Note: the PDK is modified. The flow below ran on ASAP7 with modified .lib files, in which the cells' delays, pin capacitances and power were randomly rescaled. The results are therefore not those of the original ASAP7. The other PDK files (.lef, .gds, wire RC) are unchanged.

### src/rtl/lut_sxx_config_loader.sv
// Configuration sequencer for a chained LUT pair: collects MSB-first stream words into a
// shadow register and commits the full image to config_out with a one-cycle cen strobe.
module lut_sxx_config_loader #(
  parameter int INPUTS   = 4,
  parameter int MEM_SIZE = 2 ** INPUTS,
  parameter int CFG_BITS = 2 * MEM_SIZE,
  parameter int WORD_W   = 8
) (
  input  logic                cclk,
  input  logic                rst,
  input  logic                start,
  input  logic                abort,
  input  logic [WORD_W-1:0]   cfg_word,
  input  logic                cfg_valid,
  output logic                cfg_ready,
  output logic [CFG_BITS-1:0] config_out,
  output logic                cen,
  output logic                busy,
  output logic                done,
  output logic                err
);

  localparam int NWORDS = CFG_BITS / WORD_W;
  localparam int CNT_W  = $clog2(NWORDS) + 1;

  if ((CFG_BITS % WORD_W) != 0) begin : g_bad_word_width
    $error("lut_sxx_config_loader: CFG_BITS must be a multiple of WORD_W");
  end

  typedef enum logic [1:0] {
    S_IDLE   = 2'd0,
    S_LOAD   = 2'd1,
    S_COMMIT = 2'd2
  } state_e;

  state_e              state_q, state_d;
  logic [CNT_W-1:0]    cnt_q, cnt_d;
  logic [CFG_BITS-1:0] shadow_q, shadow_d;
  logic [CFG_BITS-1:0] config_q, config_d;
  logic                cfg_ready_q, cfg_ready_d;
  logic                cen_q, cen_d;
  logic                busy_q, busy_d;
  logic                done_q, done_d;
  logic                err_q, err_d;

  logic                handshake;

  assign handshake = cfg_valid && cfg_ready_q;

  always_comb begin
    // NOTE: every variable gets its hold value first so no path through the case leaves
    // one unassigned, which would otherwise infer a latch.
    state_d  = state_q;
    cnt_d    = cnt_q;
    shadow_d = shadow_q;
    config_d = config_q;
    done_d   = done_q;
    err_d    = err_q;

    unique case (state_q)
      S_IDLE: begin
        if (start && !abort) begin
          state_d = S_LOAD;
          cnt_d   = '0;
          done_d  = 1'b0;
          err_d   = 1'b0;
        end
      end

      S_LOAD: begin
        // Abort outranks a same-cycle handshake; the word in flight is dropped.
        if (abort) begin
          state_d = S_IDLE;
          err_d   = 1'b1;
        end else if (handshake) begin
          shadow_d = {shadow_q[CFG_BITS-WORD_W-1:0], cfg_word};
          cnt_d    = cnt_q + CNT_W'(1);
          if (cnt_q == CNT_W'(NWORDS - 1)) begin
            config_d = shadow_d;
            state_d  = S_COMMIT;
          end
        end
      end

      S_COMMIT: begin
        state_d = S_IDLE;
        done_d  = 1'b1;
      end

      default: state_d = S_IDLE;
    endcase

    // Status outputs are registered copies of what the next state implies.
    cfg_ready_d = (state_d == S_LOAD);
    cen_d       = (state_d == S_COMMIT);
    busy_d      = (state_d != S_IDLE);
  end

  always_ff @(posedge cclk) begin
    if (rst) begin
      state_q     <= S_IDLE;
      cnt_q       <= '0;
      shadow_q    <= '0;
      config_q    <= '0;
      cfg_ready_q <= 1'b0;
      cen_q       <= 1'b0;
      busy_q      <= 1'b0;
      done_q      <= 1'b0;
      err_q       <= 1'b0;
    end else begin
      // NOTE: non-blocking assignments so every flop samples pre-edge values, independent
      // of statement order.
      state_q     <= state_d;
      cnt_q       <= cnt_d;
      shadow_q    <= shadow_d;
      config_q    <= config_d;
      cfg_ready_q <= cfg_ready_d;
      cen_q       <= cen_d;
      busy_q      <= busy_d;
      done_q      <= done_d;
      err_q       <= err_d;
    end
  end

  assign cfg_ready  = cfg_ready_q;
  assign config_out = config_q;
  assign cen        = cen_q;
  assign busy       = busy_q;
  assign done       = done_q;
  assign err        = err_q;

endmodule

### config.mk
export PLATFORM = asap7
export DESIGN_NAME = lut_sxx_config_loader
export DESIGN_NICKNAME = d
export VERILOG_FILES = /design/src/rtl/lut_sxx_config_loader.sv
export SDC_FILE = /design/constraint.sdc
export NUM_CORES = 1
export LEC_CHECK = 0
export ABC_AREA = 1
export BUFFER_PORTS_ARGS = -buffer_cell BUFx2_ASAP7_75t_R
export CELL_PAD_IN_SITES_DETAIL_PLACEMENT = 0
export CELL_PAD_IN_SITES_GLOBAL_PLACEMENT = 1
export CORE_MARGIN = 1
export CORE_UTILIZATION = 41
export CORNER = TC
export DETAILED_ROUTE_END_ITERATION = 10
export PLACE_DENSITY_LB_ADDON = 0.25
export SLEW_MARGIN = 20
export SYNTH_ARGS = -nofsm -noshare
export SYNTH_HDL_FRONTEND = slang
export SYNTH_SLANG_ARGS = --single-unit
export TC_NLDM_LIB_FILES = /design/modified/asap7sc7p5t_AO_RVT_TT_nldm_211120.lib /design/modified/asap7sc7p5t_INVBUF_RVT_TT_nldm_220122.lib /design/modified/asap7sc7p5t_OA_RVT_TT_nldm_211120.lib /design/modified/asap7sc7p5t_SIMPLE_RVT_TT_nldm_211120.lib /design/modified/asap7sc7p5t_SEQ_RVT_TT_nldm_220123.lib
### constraint.sdc
# times in ps, capacitances in fF
create_clock -name cclk -period 180 [get_ports cclk]
set_clock_uncertainty 15 [all_clocks]
set_input_delay 36 -clock cclk [delete_from_list [all_inputs] [get_ports cclk]]
set_output_delay 36 -clock cclk [all_outputs]
set_load 3 [all_outputs]
### asap7_excerpts/config.mk
# Excerpt of asap7/config.mk
# The design's config.mk overrides what is set with ?=.
export DONT_USE_CELLS          = *x1p*_ASAP7* *xp*_ASAP7*
export DONT_USE_CELLS          += SDF* ICG*
export IO_PLACER_H             ?= M4
export IO_PLACER_V             ?= M5
export PLACE_DENSITY ?= 0.60
export MIN_ROUTING_LAYER       ?= M2
export MIN_CLK_ROUTING_LAYER   ?= M4
export MAX_ROUTING_LAYER       ?= M7
### asap7_excerpts/tech.lef
# Excerpt of asap7/lef/asap7_tech_1x_201209.lef
LAYER M2
  TYPE ROUTING ;
  DIRECTION HORIZONTAL ;
  WIDTH 0.018 ;
  PITCH 0.045 0.036 ;
END M2
LAYER M3
  TYPE ROUTING ;
  DIRECTION VERTICAL ;
  PITCH 0.036 ;
  WIDTH 0.018 ;
END M3
LAYER M4
  TYPE ROUTING ;
  DIRECTION HORIZONTAL ;
  PITCH 0.048 ;
  WIDTH 0.024 ;
END M4
LAYER M5
  TYPE ROUTING ;
  DIRECTION VERTICAL ;
  PITCH 0.048 ;
  WIDTH 0.024 ;
END M5
LAYER M6
  TYPE ROUTING ;
  DIRECTION HORIZONTAL ;
  PITCH 0.064 ;
  WIDTH 0.032 ;
END M6
LAYER M7
  TYPE ROUTING ;
  DIRECTION VERTICAL ;
  PITCH 0.064 ;
  WIDTH 0.032 ;
  TYPE ROUTING ;
  DIRECTION VERTICAL ;
END M7
# Excerpt of asap7/lef/asap7sc7p5t_28_R_1x_220121a.lef
SITE asap7sc7p5t
  CLASS CORE ;
  SIZE 0.054 BY 0.270 ;
END asap7sc7p5t
### asap7_excerpts/setRC.tcl
# Excerpt of asap7/setRC.tcl
# kohm/um and fF/um, for estimates until the routed wires are extracted.
set_layer_rc -layer M2 -resistance 4.62311E-02 -capacitance 1.84542E-01
set_layer_rc -layer M3 -resistance 3.63251E-02 -capacitance 1.53955E-01
set_layer_rc -layer M4 -resistance 2.03083E-02 -capacitance 1.89434E-01
set_layer_rc -layer M5 -resistance 1.93005E-02 -capacitance 1.71593E-01
set_layer_rc -layer M6 -resistance 1.18619E-02 -capacitance 1.76146E-01
set_layer_rc -layer M7 -resistance 1.25311E-02 -capacitance 1.47030E-01
set_wire_rc -signal -resistance 3.23151E-02 -capacitance 1.73323E-01
set_wire_rc -clock -resistance 5.13971E-02 -capacitance 1.44549E-01
### asap7_excerpts/modified/cells.lib
/* modified .lib: these are not the original PDK's values */
/* An excerpt, not the whole library; the values are the modified ones that the flow read. It holds,
   for a selection of cell families, the type with the most total area after synthesis (run 1). Some
   cells of the worst setup path after layout (run 1) are included. Some of that path's arcs have
   their delay table, with only the index points near the path's slews and loads. The other tables
   are samples, cut to their first index points. All files have the units and conditions of the
   first. Other cells, attributes and tables are omitted. */
/* /design/modified/asap7sc7p5t_AO_RVT_TT_nldm_211120.lib (modified) */
library (asap7sc7p5t_AO_RVT_TT_nldm_211120) {
  delay_model : table_lookup;
  capacitive_load_unit (1,ff);
  leakage_power_unit : "1pW";
  time_unit : "1ps";
  voltage_unit : "1V";
  input_threshold_pct_fall : 50;
  input_threshold_pct_rise : 50;
  nom_voltage : 0.7;
  output_threshold_pct_fall : 50;
  output_threshold_pct_rise : 50;
  slew_lower_threshold_pct_fall : 10;
  slew_lower_threshold_pct_rise : 10;
  slew_upper_threshold_pct_fall : 90;
  slew_upper_threshold_pct_rise : 90;
  lu_table_template (delay_template_7x7_x1) {
    variable_1 : input_net_transition;
    variable_2 : total_output_net_capacitance;
  }
  power_lut_template (power_template_7x7_x1) {
    variable_1 : input_transition_time;
    variable_2 : total_output_net_capacitance;
  }
  cell (AOI21x1_ASAP7_75t_R) {
    area : 0.11664;
    leakage_power () {
      value : 177.743;
    }
    pin (Y) {
      direction : output;
      function : "(!A1 * !B) + (!A2 * !B)";
      max_capacitance : 23.04;
      timing () {
        related_pin : "A1";
        timing_sense : negative_unate;
        timing_type : combinational;
        cell_rise (delay_template_7x7_x1) {
          index_1 ("5, 10, 20");
          index_2 ("0.36, 0.72");
          values ( \
            "4.44095, 5.27147", \
            "5.11882, 5.94146", \
            "6.13024, 7.12055" \
          );
        }
      }
      internal_power () {
        related_pin : "B";
        when : "(!A1 * !A2)";
        rise_power (power_template_7x7_x1) {
          index_1 ("5, 10");
          index_2 ("0.36, 0.72");
          values ( \
            "0.291706, 0.296245", \
            "0.285099, 0.290744" \
          );
        }
      }
    }
    pin (A1) {
      direction : input;
      capacitance : 1.09027;
    }
    pin (A2) {
      direction : input;
      capacitance : 0.944023;
    }
    pin (B) {
      direction : input;
      capacitance : 1.11168;
    }
  }
}
/* /design/modified/asap7sc7p5t_INVBUF_RVT_TT_nldm_220122.lib (modified) */
library (asap7sc7p5t_INVBUF_RVT_TT_nldm_211120) {
  lu_table_template (delay_template_7x7_x1) {
    variable_1 : input_net_transition;
    variable_2 : total_output_net_capacitance;
  }
  cell (BUFx3_ASAP7_75t_R) {
    area : 0.08748;
    pin (Y) {
      direction : output;
      function : "A";
      max_capacitance : 92.16;
      timing () {
        related_pin : "A";
        timing_sense : positive_unate;
        timing_type : combinational;
        cell_fall (delay_template_7x7_x1) {
          index_1 ("10, 20, 40");
          index_2 ("1.44, 2.88");
          values ( \
            "18.5162, 20.7721", \
            "22.2427, 24.4788", \
            "28.5109, 30.8632" \
          );
        }
      }
    }
    pin (A) {
      direction : input;
      capacitance : 0.62959;
    }
  }
  cell (BUFx6f_ASAP7_75t_R) {
    area : 0.1458;
    leakage_power () {
      value : 1113.22;
    }
    pin (Y) {
      direction : output;
      function : "A";
      max_capacitance : 184.32;
      timing () {
        related_pin : "A";
        timing_sense : positive_unate;
        timing_type : combinational;
        cell_rise (delay_template_7x7_x1) {
          index_1 ("5, 10, 20");
          index_2 ("2.88, 5.76");
          values ( \
            "14.8358, 17.2815", \
            "16.5841, 19.0248", \
            "19.9228, 22.3535" \
          );
        }
      }
    }
    pin (A) {
      direction : input;
      capacitance : 1.20287;
    }
  }
  cell (INVx1_ASAP7_75t_R) {
    area : 0.04374;
    leakage_power () {
      value : 84.9236;
    }
    pin (Y) {
      direction : output;
      function : "!A";
      max_capacitance : 46.08;
    }
    pin (A) {
      direction : input;
      capacitance : 0.564134;
    }
  }
  cell (INVx3_ASAP7_75t_R) {
    area : 0.0729;
    pin (Y) {
      direction : output;
      function : "!A";
      max_capacitance : 92.16;
      timing () {
        related_pin : "A";
        timing_sense : negative_unate;
        timing_type : combinational;
        cell_rise (delay_template_7x7_x1) {
          index_1 ("10, 20");
          index_2 ("1.44, 2.88");
          values ( \
            "5.21219, 6.73987", \
            "6.91997, 8.95537" \
          );
        }
      }
    }
    pin (A) {
      direction : input;
      capacitance : 1.60784;
    }
  }
}
/* /design/modified/asap7sc7p5t_OA_RVT_TT_nldm_211120.lib (modified) */
library (asap7sc7p5t_OA_RVT_TT_nldm_211120) {
  lu_table_template (delay_template_7x7_x1) {
    variable_1 : input_net_transition;
    variable_2 : total_output_net_capacitance;
  }
  power_lut_template (power_template_7x7_x1) {
    variable_1 : input_transition_time;
    variable_2 : total_output_net_capacitance;
  }
  cell (OAI21x1_ASAP7_75t_R) {
    area : 0.11664;
    leakage_power () {
      value : 374.027;
    }
    pin (Y) {
      direction : output;
      function : "(!A1 * !A2) + (!B)";
      max_capacitance : 46.08;
      timing () {
        related_pin : "A1";
        timing_sense : negative_unate;
        timing_type : combinational;
        cell_rise (delay_template_7x7_x1) {
          index_1 ("5, 10");
          index_2 ("0.72, 1.44");
          values ( \
            "5.57906, 7.11796", \
            "6.39824, 7.95258" \
          );
        }
      }
      internal_power () {
        related_pin : "B";
        when : "(!A1 * A2)";
        rise_power (power_template_7x7_x1) {
          index_1 ("5, 10");
          index_2 ("0.72, 1.44, 2.88");
          values ( \
            "0.43182, 0.436458, 0.443911", \
            "0.419242, 0.427642, 0.430695" \
          );
        }
      }
    }
    pin (A1) {
      direction : input;
      capacitance : 0.990036;
    }
    pin (A2) {
      direction : input;
      capacitance : 0.847722;
    }
    pin (B) {
      direction : input;
      capacitance : 1.11311;
    }
  }
}
/* /design/modified/asap7sc7p5t_SIMPLE_RVT_TT_nldm_211120.lib (modified) */
library (asap7sc7p5t_SIMPLE_RVT_TT_nldm_211120) {
  lu_table_template (delay_template_7x7_x1) {
    variable_1 : input_net_transition;
    variable_2 : total_output_net_capacitance;
  }
  cell (NAND3x1_ASAP7_75t_R) {
    area : 0.16038;
    leakage_power () {
      value : 211.745;
    }
    pin (Y) {
      direction : output;
      function : "(!A) + (!B) + (!C)";
      max_capacitance : 46.08;
      timing () {
        related_pin : "A";
        timing_sense : negative_unate;
        timing_type : combinational;
        cell_rise (delay_template_7x7_x1) {
          index_1 ("5, 10, 20");
          index_2 ("0.72, 1.44, 2.88");
          values ( \
            "5.24862, 6.97248, 10.1872", \
            "6.13348, 7.86721, 11.0907", \
            "7.94518, 9.74252, 12.9188" \
          );
        }
      }
    }
    pin (A) {
      direction : input;
      capacitance : 1.44881;
    }
    pin (B) {
      direction : input;
      capacitance : 1.41157;
    }
    pin (C) {
      direction : input;
      capacitance : 1.35296;
    }
  }
  cell (NOR2x1_ASAP7_75t_R) {
    area : 0.08748;
    leakage_power () {
      value : 224.852;
    }
    pin (Y) {
      direction : output;
      function : "(!A * !B)";
      max_capacitance : 46.08;
      timing () {
        related_pin : "A";
        timing_sense : negative_unate;
        timing_type : combinational;
        cell_rise (delay_template_7x7_x1) {
          index_1 ("5, 10");
          index_2 ("0.72, 1.44");
          values ( \
            "8.35653, 10.8827", \
            "9.71036, 12.2565" \
          );
        }
      }
    }
    pin (A) {
      direction : input;
      capacitance : 0.981333;
    }
    pin (B) {
      direction : input;
      capacitance : 0.996836;
    }
  }
  cell (OR3x1_ASAP7_75t_R) {
    area : 0.08748;
    leakage_power () {
      value : 217.33;
    }
    pin (Y) {
      direction : output;
      function : "(A) + (B) + (C)";
      max_capacitance : 46.08;
      timing () {
        related_pin : "A";
        timing_sense : positive_unate;
        timing_type : combinational;
        cell_rise (delay_template_7x7_x1) {
          index_1 ("5, 10, 20");
          index_2 ("0.72, 1.44, 2.88");
          values ( \
            "13.1717, 16.2013, 21.9589", \
            "14.8306, 17.8546, 23.6212", \
            "17.6768, 20.7081, 26.4811" \
          );
        }
      }
    }
    pin (A) {
      direction : input;
      capacitance : 0.544188;
    }
    pin (B) {
      direction : input;
      capacitance : 0.508817;
    }
    pin (C) {
      direction : input;
      capacitance : 0.50908;
    }
  }
}
/* /design/modified/asap7sc7p5t_SEQ_RVT_TT_nldm_220123.lib (modified) */
library (asap7sc7p5t_SEQ_RVT_TT_nldm_220123) {
  lu_table_template (delay_template_7x7) {
    variable_1 : input_net_transition;
    variable_2 : total_output_net_capacitance;
  }
  power_lut_template (passive_power_template_7x1) {
    variable_1 : input_transition_time;
  }
  cell (DFFHQNx1_ASAP7_75t_R) {
    area : 0.2916;
    leakage_power () {
      value : 487.042;
    }
    pin (QN) {
      direction : output;
      function : "IQN";
      max_capacitance : 46.08;
      timing () {
        related_pin : "CLK";
        timing_sense : non_unate;
        timing_type : rising_edge;
        cell_fall (delay_template_7x7) {
          index_1 ("20, 40");
          index_2 ("0.72, 1.44, 2.88");
          values ( \
            "48.3904, 53.4138, 61.3961", \
            "53.8025, 58.8181, 66.7988" \
          );
        }
      }
    }
    pin (CLK) {
      direction : input;
      capacitance : 0.465241;
      internal_power () {
        when : "(!D * !QN)";
        fall_power (passive_power_template_7x1) {
          index_1 ("5, 10");
          values ( \
            "0.711558, 0.707302" \
          );
        }
      }
    }
    pin (D) {
      direction : input;
      capacitance : 0.547646;
    }
    ff (IQN,IQNN) {
      clocked_on : "CLK";
      next_state : "!D";
    }
  }
}
(results with the modified .lib)
; ---- Word-level counts from Yosys, hierarchy flattened
; Index checks and enable logic that the tools add are counted.
[word_totals]
elab_cells = 45
input_bits = 13
reg_bits = 66
out_inout_bits = 37
[op_classes]
mux = 13
add_sub_neg = 1
n_reduce_logical = 12
bitwise_logic = 1
n_eq_ne = 9
[ops]
columns = operator, count
row1 = two-way mux 3 bit, 3
row2 = two-way mux 2 bit, 4
row3 = inequality test 2 bit (second input constant), 4
row4 = AND reduction 4 bit, 2
row5 = case mux 3 bit (2 select lines), 1
row6 = AND reduction 3 bit, 2
row7 = nonzero test 2 bit, 3
row8 = equality test 2 x 1 -> 1 bit (second input constant), 2
row9 = equality test 2 bit (second input constant), 2
row10 = case mux 1 bit (2 select lines), 2
row11 = case mux 2 bit (2 select lines), 1
row12 = adder 3 x 1 -> 3 bit (second input constant), 1
row13 = equality test 3 x 2 -> 1 bit (second input constant), 1
row14 = logical AND 1 bit, 2
row15 = zero test 2 bit, 1
row16 = two-way mux 1 bit, 2
row17 = AND reduction 2 bit, 1
row18 = zero test 1 bit, 1
row19 = NOT 1 bit, 1

; ---- Logic depth before layout (Yosys ltp)
; Gate-level depths: netlist (run 1).
[logic_depth]
word_depth = 6
mapped_depth = 7
depth_no_buf = 6

; ---- Worst setup path before layout (run 1)
; No wires, ideal clock.
[synth_timing]
path_kind = register to register
from = reg state_q[0]
to = reg config_q[15] (netlist: config_out[15])
path_slack_ps = -11.2
required_ps = 145.8
setup_ps = 19.2
period_less_slack_ps = 191.2
arrival_time_ps = 157.0
n_path_buf = 1
path_stages_with_launch = 8
path_cell_list = DFFHQNx1 -> INVx3 -> NAND3x2 -> INVx3 -> NAND2x2 -> BUFx4f -> OAI21x1 -> OAI21x1
[synth_between]
elab_chain_cells = 2
[synth_lines]
columns = item, line
row1 = "start, declared", 36  ; state_e state_q, state_d;
row2 = "start signal, assigned", 113  ; state_q <= state_d;
row3 = equality test 2 x 1 -> 1 bit, 60  ; unique case (state_q)
row4 = AND reduction 4 bit (no source line), -
row5 = "end signal, assigned", 116  ; config_q <= config_d;
row6 = "end, declared", 39  ; logic [CFG_BITS-1:0] config_q, config_d;
; Every way passes these cells.
; A chain may end at the register's enable or synchronous reset.

; ---- The excerpt's cells in the synthesized netlist (run 1)
[synth_cells_by_type]
columns = cell_type, count, area_um2
row1 = DFFHQNx1, 64, 18.662
row2 = AOI21x1, 76, 8.865
row3 = OAI21x1, 40, 4.666
row4 = INVx1, 70, 3.062
row5 = NAND3x1, 13, 2.085
row6 = BUFx6f, 7, 1.021
row7 = NOR2x1, 5, 0.437
row8 = BUFx3, 4, 0.350
row9 = INVx3, 3, 0.219
row10 = OR3x1, 1, 0.087
row11 = other types (11), 40, 4.418
row12 = total, 323, 43.871

; ---- Slew, load and delay along the final worst setup path (run 1)
; Extracted parasitics: loads include the wires, and delays are computed at the effective capacitance, not at the whole load.
[layout_launch]
path_kind = register to output
launch_clock_arrival_ps = 63.7
[layout_arcs]
columns = cell_type, pins, edges, wire_delay_in_ps, in_slew_ps, output_load_fF, cell_delay_ps
row1 = DFFHQNx1, CLK to QN, rise to fall, 0.0, 32.6, 1.39, 56.4
row2 = BUFx3, A to Y, fall to fall, 0.1, 23.4, 2.29, 24.6
row3 = INVx3, A to Y, fall to rise, 0.1, 10.3, 2.16, 6.0
row4 = BUFx6f, A to Y, rise to rise, 0.3, 6.9, 3.16, 15.6
[layout_path_end]
arrival_time_ps = 167.1
required_ps = 129.0
path_slack_ps = -38.1

(results with the modified .lib)
==> flow_summary.ini, run 1 <==
[worst_setup_path]
start_kind = register
end_kind = primary output
crit_fanout = 2
crit_required_ps = 129
crit_type = reg -> out
crit_arrival_ps = 167
rrSetupSlack_ps = -25

[routing]
viasPerCell = 5.70
drc = 0
wl_um = 882
drtPass1Iterations = 3
vias = 3219
ant_nets = 0
m4_length_um = 53
m2_length_um = 344
first_iter_violations = 46
wl_per_cell_um = 1.56
wl_m3_um = 451

[sta]
setup_violations = 96
tightest_slew_ps = 55.9
rsz0062_at_grt = true
hold_viol_final = 0
period_share_pct = 121
slew_violations = 0
fin_ws_ps = -38.1
fmax_ghz = 4.59
relSlewSlack_pct = 82.5
min_period_ps = 218

[pwr]
p_total_uw = 979
power.density_nw_per_um2 = 15700
vdd_drop_max_uv = 5930
p_leak_uw = 0.163

[floorplan]
fp.dieW_um = 12.3
rows = 38
ioPinCount = 50
die_area_um2 = 152
dieHeight_um = 12.3
start_util_pct = 41.5
core_area_um2 = 106

[placed_design]
dpl_cell_area_um2 = 50.3
pre_cts_ws_ps = 2.82
post-dp-hpwl_um = 577
gp_congestion = 0.531
portBuffers = 49
place_inst = 457

[logic_synthesis]
synth_comb_area_leader = compound AO/OA/AOI/OAI gates
syn_nets = 336
ys_seq_area_share_pct = 42.5
syn_avg_cell_area_um2 = 0.136
synth_area_um2 = 43.9
synth-simple-area-share_pct = 10.7
synth_cells = 323
yosysTopAreaCell = DFFHQNx1
synth_top_area_share_pct = 42.5
ys_ff_latch = 64
yosysWarnings = 1
yosys.area_share.adder_pct = 0
synth_area_leaders = DFFHQNx1, AOI21x1, OAI21x1, INVx1, NAND3x1
synth_xor_xnor_area_share_pct = 0
synth_cell_types = 21
synth_compound_area_share_pct = 33.1

[global_routing]
grt_start_max_net_pins = 18
grt_usage_pct = 7.07
grt_first_pass_wirelength_mm = 1.38
gr-total-overflow = 0
grt_pass1_vias = 3141

[layout]
fin_area_um2 = 62.2
diodes = 0
fin_cells = 565
post-route-util_pct = 58.8
drive_above_1_share_pct = 41.3
finalNetCount = 497
nFillCells = 597
syn2layout_area_growth_pct = 41.8

[clock_tree]
cts.htree.levels = 3
clk_path_buf_depth = 2
clock-sinks = 64
numCtsBuffers = 9
clk_latency_ps = 65
clk_pin_slew_ps = 34
cts_tree = done
clock-root-buffer = BUFx2

[run_status]
status = complete, but fails checks
violations = negative setup slack

[hold_path]
hold_class = in -> reg

[job]
cap_viol_max_count = 0
## power breakdown
part           internal, µW  leakage [µW]  total [µW]  switching (µW)
clock network           209       0.00575         356             148
registers               526        0.0297         530            3.57
logic                  45.7         0.128        92.8            47.0
total                   780         0.163         979             198
## final timing paths
| path | from | endpoint | depth (start not counted) |
|---|---|---|---|
| min | rst | config_out[6]$_SDFFE_PP0P_ | 6 |
| min reg2reg | shadow_q[8]$_SDFFE_PP0P_ | shadow_q[8]$_SDFFE_PP0P_ | 1 |
| max reg2reg | state_q[0]$_SDFF_PP0_ | config_out[11]$_SDFFE_PP0P_ | 8 |
| max | state_q[1]$_SDFF_PP0_ | cen | 3 |
## cell usage after synthesis
master     n
INVx3      3
BUFx4f     4
AO21x1     8
BUFx12f    2
NAND3x1   13
INVx1     70
NOR2x1     5
AOI21x1   76
BUFx2      4
NAND3x2    1
NAND2x2    2
NAND2x1   14
OAI21x1   40
NOR2x2     2
DFFHQNx1  64
AOI211x1   1
INVx2      1
OA21x2     1
OR3x1      1
BUFx6f     7
BUFx3      4
## layout make-up
cell class | count | area, µm² | share of cell area [%]
Clock buffer | 16 | 1.74 | 2.79
Inverter | 74 | 3.38 | 5.44
Multi-Input combinational cell | 165 | 19.9 | 32.0
Timing Repair Buffer | 170 | 16.3 | 26.2
Sequential cell | 64 | 18.7 | 30.0
Tap cell | 76 | 2.22 | 3.56
## state kept, by name, indices dropped and copies added, names as in the netlist
signal	flops
done	1
state_q	2
cnt_q	3
config_out	32
shadow_q	24
busy	1
err	1
## worst max-delay path: stages, from the launching register on
cell and delay [ps]:
DFFHQNx1 56, BUFx3 25, INVx3 6, BUFx6f 16
## layout by cell type, fill, tap and decap left out, drive strengths merged
cell / count
OA21: 1
NAND2: 17
NAND3: 14
AO21: 8
INV: 74
BUF: 186
OAI21: 40
NOR2: 7
AOI211: 1
AOI21: 76
DFFHQN: 64
OR3: 1
## logic make-up after synthesis
kind of cell,Yosys count
AND/OR/NAND/NOR,38
buffers and inverters,95
flip-flops,64
AO/OA/AOI/OAI,126
## through the flow
step	setup TNS [ps]	hold WS, ps
2_1_floorplan	-355	19.0
3_3_place_gp	0	29.0
3_5_place_dp	0	29.3
4_1_cts	-1480	5.50
5_1_grt	-2156	1.82
6_report	-1425	7.65
## repair_timing
action,in CTS,in global routing
cloned,0,6
setup endpoints to repair,45,95
gates resized for setup,51,23
endpoints found under the hold margin,45,0
hold buffers,33,0
setup buffers,35,19
pin swaps,8,24
## layer usage
layer  up-vias  share of wire, %  track usage (%)
M7           -                 0                0
M1        1337                 -                -
M3         104                51             14.1
M2        1732                39             14.9
M5           0               3.6             3.09
M4          46               6.0             2.51
M6           0                 0                0
(Power assumes the default switching activity.)
==> run 2, diff against run 1 <==
--- a/config.mk
+++ b/config.mk
@@ -13,7 +13,8 @@
 export CORE_UTILIZATION = 41
 export CORNER = TC
 export DETAILED_ROUTE_END_ITERATION = 10
-export PLACE_DENSITY_LB_ADDON = 0.25
+export HOLD_SLACK_MARGIN = 2.0
+export PLACE_DENSITY_LB_ADDON = 0.1
 export SLEW_MARGIN = 20
 export SYNTH_ARGS = -nofsm -noshare
 export SYNTH_HDL_FRONTEND = slang
(results with the modified .lib)
==> flow_summary.ini, run 2 (synthesis gave the netlist of run 1 again) <==
[clock_tree]
cts.htree.levels = 3
clk_pin_slew_ps = 31
numCtsBuffers = 9
clk_path_buf_depth = 2
clock-root-buffer = BUFx2
cts_tree = done
clock-sinks = 64
clk_latency_ps = 63

[floorplan]
fp.dieW_um = 12.3
rows = 38
start_util_pct = 41.5
core_area_um2 = 106
die_area_um2 = 152
ioPinCount = 50
dieHeight_um = 12.3

[placed_design]
dpl_cell_area_um2 = 50.5
pre_cts_ws_ps = 0.252
portBuffers = 49
place_inst = 457
post-dp-hpwl_um = 583
gp_congestion = 0.522

[pwr]
power.density_nw_per_um2 = 15700
clock_power_share_pct = 35.4
p_sw_uw = 197
p_total_uw = 962
netSwitchingFraction_pct = 20.5
vdd_drop_max_uv = 6900
pwr-share-comb_pct = 9.5
p_leak_uw = 0.159
internal-power_uw = 765
p_seq_share_pct = 55.0

[global_routing]
grt_usage_pct = 6.90
gr-total-overflow = 0
m2_usage_pct = 14.9
grt_busiest_layer = M2
gr-usage-m3_pct = 13.6
grtUsagem4_pct = 2.06
grt_first_pass_wirelength_mm = 1.35
grt_pass1_vias = 3067
grt_start_max_net_pins = 21

[sta]
relSlewSlack_pct = 82.6
period_share_pct = 122
tightest_slew_ps = 55.5
fin_ws_ps = -38.8
rsz0062_at_grt = true
fmax_ghz = 4.57
min_period_ps = 219
holdWs_ps = 7.99
hold_viol_final = 0
setup_violations = 96
slew_violations = 0

[layout]
fin_cells = 560
syn2layout_area_growth_pct = 39.8
finalNetCount = 492
diodes = 0
largest_reg_flops = 32
drive_above_1_share_pct = 40.3
fin_area_um2 = 61.3
layout_commonest_cell = BUFx3
final_cell_mix = BUFx3, AOI21x1, INVx1

[routing]
wl_um = 832
drc = 0
wl_per_cell_um = 1.49
vias = 3161
ant_nets = 0
drtPass1Iterations = 2
first_iter_violations = 31
viasPerCell = 5.64

[worst_setup_path]
crit_arrival_ps = 168
crit_required_ps = 129
path_buf_inv = 3
cpMaxStageDelayCell = DFFHQNx1
rrSetupSlack_ps = -27
r2r_start = state_q[1]$_SDFF_PP0_
path_delay_family = flip-flops
end_kind = primary output
path_cells = BUFx3 > INVx3 > BUFx6f
crit_type = reg -> out
crit_start = state_q[1]$_SDFF_PP0_
crit_fanout = 3
slowest_delay_ps = 56
start_kind = register

[hold_path]
hold_class = in -> reg
hp-start = cfg_valid

[job]
cap_viol_max_count = 0

[run_status]
violations = negative setup slack
status = complete, but fails checks
run 2: per-stage QoR:
| stage | setup TNS, ps | utilization, % |
|---|---|---|
| after floorplan | -355 | - |
| after global placement | 0 | 47.7 |
| after detailed placement | 0 | 47.7 |
| after CTS | -1505 | 54.9 |
| after global routing | -2756 | 57.9 |
| final | -2008 | 57.9 |
run 2: repair_timing:
action,4_1_cts,5_1_grt
cloned,1,3
hold buffers,31,2
setup buffers,30,22
resized for setup,52,17
hold endpoints to repair,49,4
pin swaps,1,6
endpoints found under the setup margin,38,97
run 2: tightest hold or removal path, cell delays in order:
cell and delay, ps:
BUFx2 13, BUFx2 18, BUFx2 21, NAND2x1 5
OA21x2 11
run 2: path summary, 6_finish.rpt:
path,end,cells past startpoint
hold reg to reg,shadow_q[3]$_SDFFE_PP0P_,1
hold / removal,state_q[0]$_SDFF_PP0_,5
setup reg to reg,config_out[21]$_SDFFE_PP0P_,8
setup / recovery,cen,3
run 2: cell type report:
type / instances / area (µm²)
well taps: 76 / 2.22
inverters: 74 / 3.38
multi-input cells: 164 / 19.5
fillers: 591 / 44.5
flip-flops and latches: 64 / 18.7
repair buffers: 166 / 15.9
clock buffers: 16 / 1.68
run 2: power by group through the flow:
stage | logic, µW | registers (µW) | clock network, µW
2_1_floorplan | 51.5 | 553 | 0
3_3_place_gp | 68.8 | 553 | 0
3_5_place_dp | 68.6 | 553 | 0
4_1_cts | 86.6 | 530 | 345
5_1_grt | 96.1 | 529 | 360
6_report | 91.9 | 530 | 341
run 2: per-layer routing:
metal,part of all wire (%),wire [µm],up-vias
M1,-,-,1328
M2,41,338,1660
M3,48,402,125
M4,6.1,51,48
M5,4.8,40,0
M6,0,0,0
M7,0,0,-
==> run 3, diff against run 2 <==
--- a/config.mk
+++ b/config.mk
@@ -15,6 +15,7 @@
 export DETAILED_ROUTE_END_ITERATION = 10
 export HOLD_SLACK_MARGIN = 2.0
 export PLACE_DENSITY_LB_ADDON = 0.1
+export SETUP_SLACK_MARGIN = 2.0
 export SLEW_MARGIN = 20
 export SYNTH_ARGS = -nofsm -noshare
 export SYNTH_HDL_FRONTEND = slang
(results with the modified .lib)
==> flow_summary.ini, run 3 (synthesis gave the netlist of run 1 again) <==
[routing]
vias = 3154
drc = 0
wl_per_cell_um = 1.48
routed.top_layer = M5
m2_length_um = 345
wl_um = 831
first_iter_violations = 21
ant_nets = 0
drtPass1Iterations = 3
m4_length_um = 46
wl_m3_um = 398
viasPerCell = 5.62

[job]
cap_viol_max_count = 0

[layout]
layout_commonest_cell = BUFx3
fin_area_um2 = 61.3
finalNetCount = 493
syn2layout_area_growth_pct = 39.8
nFillCells = 592
drive_above_1_share_pct = 40.6
diodes = 0
final_cell_mix = BUFx3, AOI21x1, INVx1
largest_reg_flops = 32

[worst_setup_path]
end_kind = primary output
path_delay_family = flip-flops
crit_required_ps = 129
path_cells = BUFx3 > INVx3 > BUFx6f
slowest_delay_ps = 56
r2r_start = state_q[0]$_SDFF_PP0_
start_kind = register
crit_start = state_q[1]$_SDFF_PP0_
crit_arrival_ps = 168
crit_fanout = 3
cpMaxStageDelayCell = DFFHQNx1
path_buf_inv = 3
crit_type = reg -> out

[floorplan]
dieHeight_um = 12.3
start_util_pct = 41.5
die_area_um2 = 152
core_area_um2 = 106
rows = 38
fp.dieW_um = 12.3
ioPinCount = 50

[global_routing]
grt_first_pass_wirelength_mm = 1.37
gr-total-overflow = 0
grt_usage_pct = 7.01
grt_pass1_vias = 3099
grt_start_max_net_pins = 21

[clock_tree]
clock-sinks = 64
clock-root-buffer = BUFx2
cts.htree.levels = 3
clk_latency_ps = 63
cts_tree = done
clk_pin_slew_ps = 31
clk_path_buf_depth = 2
numCtsBuffers = 9

[sta]
fmax_ghz = 4.58
holdWs_ps = 8.05
fin_ws_ps = -38.6
setup_violations = 96
rsz0062_at_grt = true
tightest_slew_ps = 54.4
period_share_pct = 121
min_period_ps = 219
relSlewSlack_pct = 83.0
hold_viol_final = 0
slew_violations = 0

[run_status]
status = complete, but fails checks
violations = negative setup slack

[pwr]
power.density_nw_per_um2 = 15700
p_leak_uw = 0.159
vdd_drop_max_uv = 6880

[placed_design]
dpl_cell_area_um2 = 50.5
post-dp-hpwl_um = 583
gp_congestion = 0.522
portBuffers = 49

[hold_path]
hold_class = in -> reg
hp-start = cfg_valid
run 3: cell type report:
class / count / area (µm²) / area share (%)
Sequential cell: 64 / 18.7 / 30.4
Inverter: 74 / 3.41 / 5.56
Clock buffer: 16 / 1.68 / 2.73
Timing Repair Buffer: 167 / 15.9 / 25.9
Tap cell: 76 / 2.22 / 3.61
Multi-Input combinational cell: 164 / 19.5 / 31.8
run 3: tightest hold or removal path: stages:
cell	delay, ps
BUFx2	13
BUFx2	18
BUFx2	21
NAND2x1	5
OA21x2	11
run 3: path summary, 6_finish.rpt:
| path | cells after the start | endpoint | slack (ps) |
|---|---|---|---|
| max | 3 | cen | -39 |
| min | 5 | state_q[0]$_SDFF_PP0_ | 8 |
| max reg2reg | 8 | shadow_q[22]$_SDFFE_PP0P_ | -20 |
| min reg2reg | 1 | shadow_q[3]$_SDFFE_PP0P_ | 28 |
run 3: per-layer routing:
layer | vias up | GRT usage (%)
M7 | - | 0
M6 | 0 | 0
M5 | 0 | 3.26
M4 | 48 | 2.06
M3 | 107 | 13.9
M2 | 1668 | 15.2
M1 | 1331 | -
run 3: stage by stage:
stage | util (%) | setup WS [ps] | total power (µW) | TNS [ps] | std cells
2_1_floorplan | - | -8.57 | 604 | -355 | 323
3_3_place_gp | 47.7 | 1.30 | 622 | 0 | 457
3_5_place_dp | 47.7 | 0.252 | 622 | 0 | 457
4_1_cts | 55.5 | -40.9 | 963 | -1680 | 537
5_1_grt | 58.0 | -49.4 | 987 | -2512 | 561
6_report | 58.0 | -38.6 | 963 | -1667 | 561
run 3: timing repair:
action / CTS / global route
gates cloned: 3 / 1
setup buffers: 30 / 22
endpoints found under the hold margin: 49 / 4
setup endpoints to repair: 46 / 97
resized for setup: 58 / 11
hold buffers: 31 / 2
pin swaps: 1 / 4
run 3: where the power goes:
| part | leakage (µW) | switching, µW | total (µW) | internal [µW] |
|---|---|---|---|---|
| sequential | 0.0297 | 3.50 | 530 | 526 |
| combinational | 0.124 | 45.9 | 93.1 | 47.1 |
| clock | 0.00538 | 148 | 341 | 193 |
| total | 0.159 | 197 | 963 | 766 |
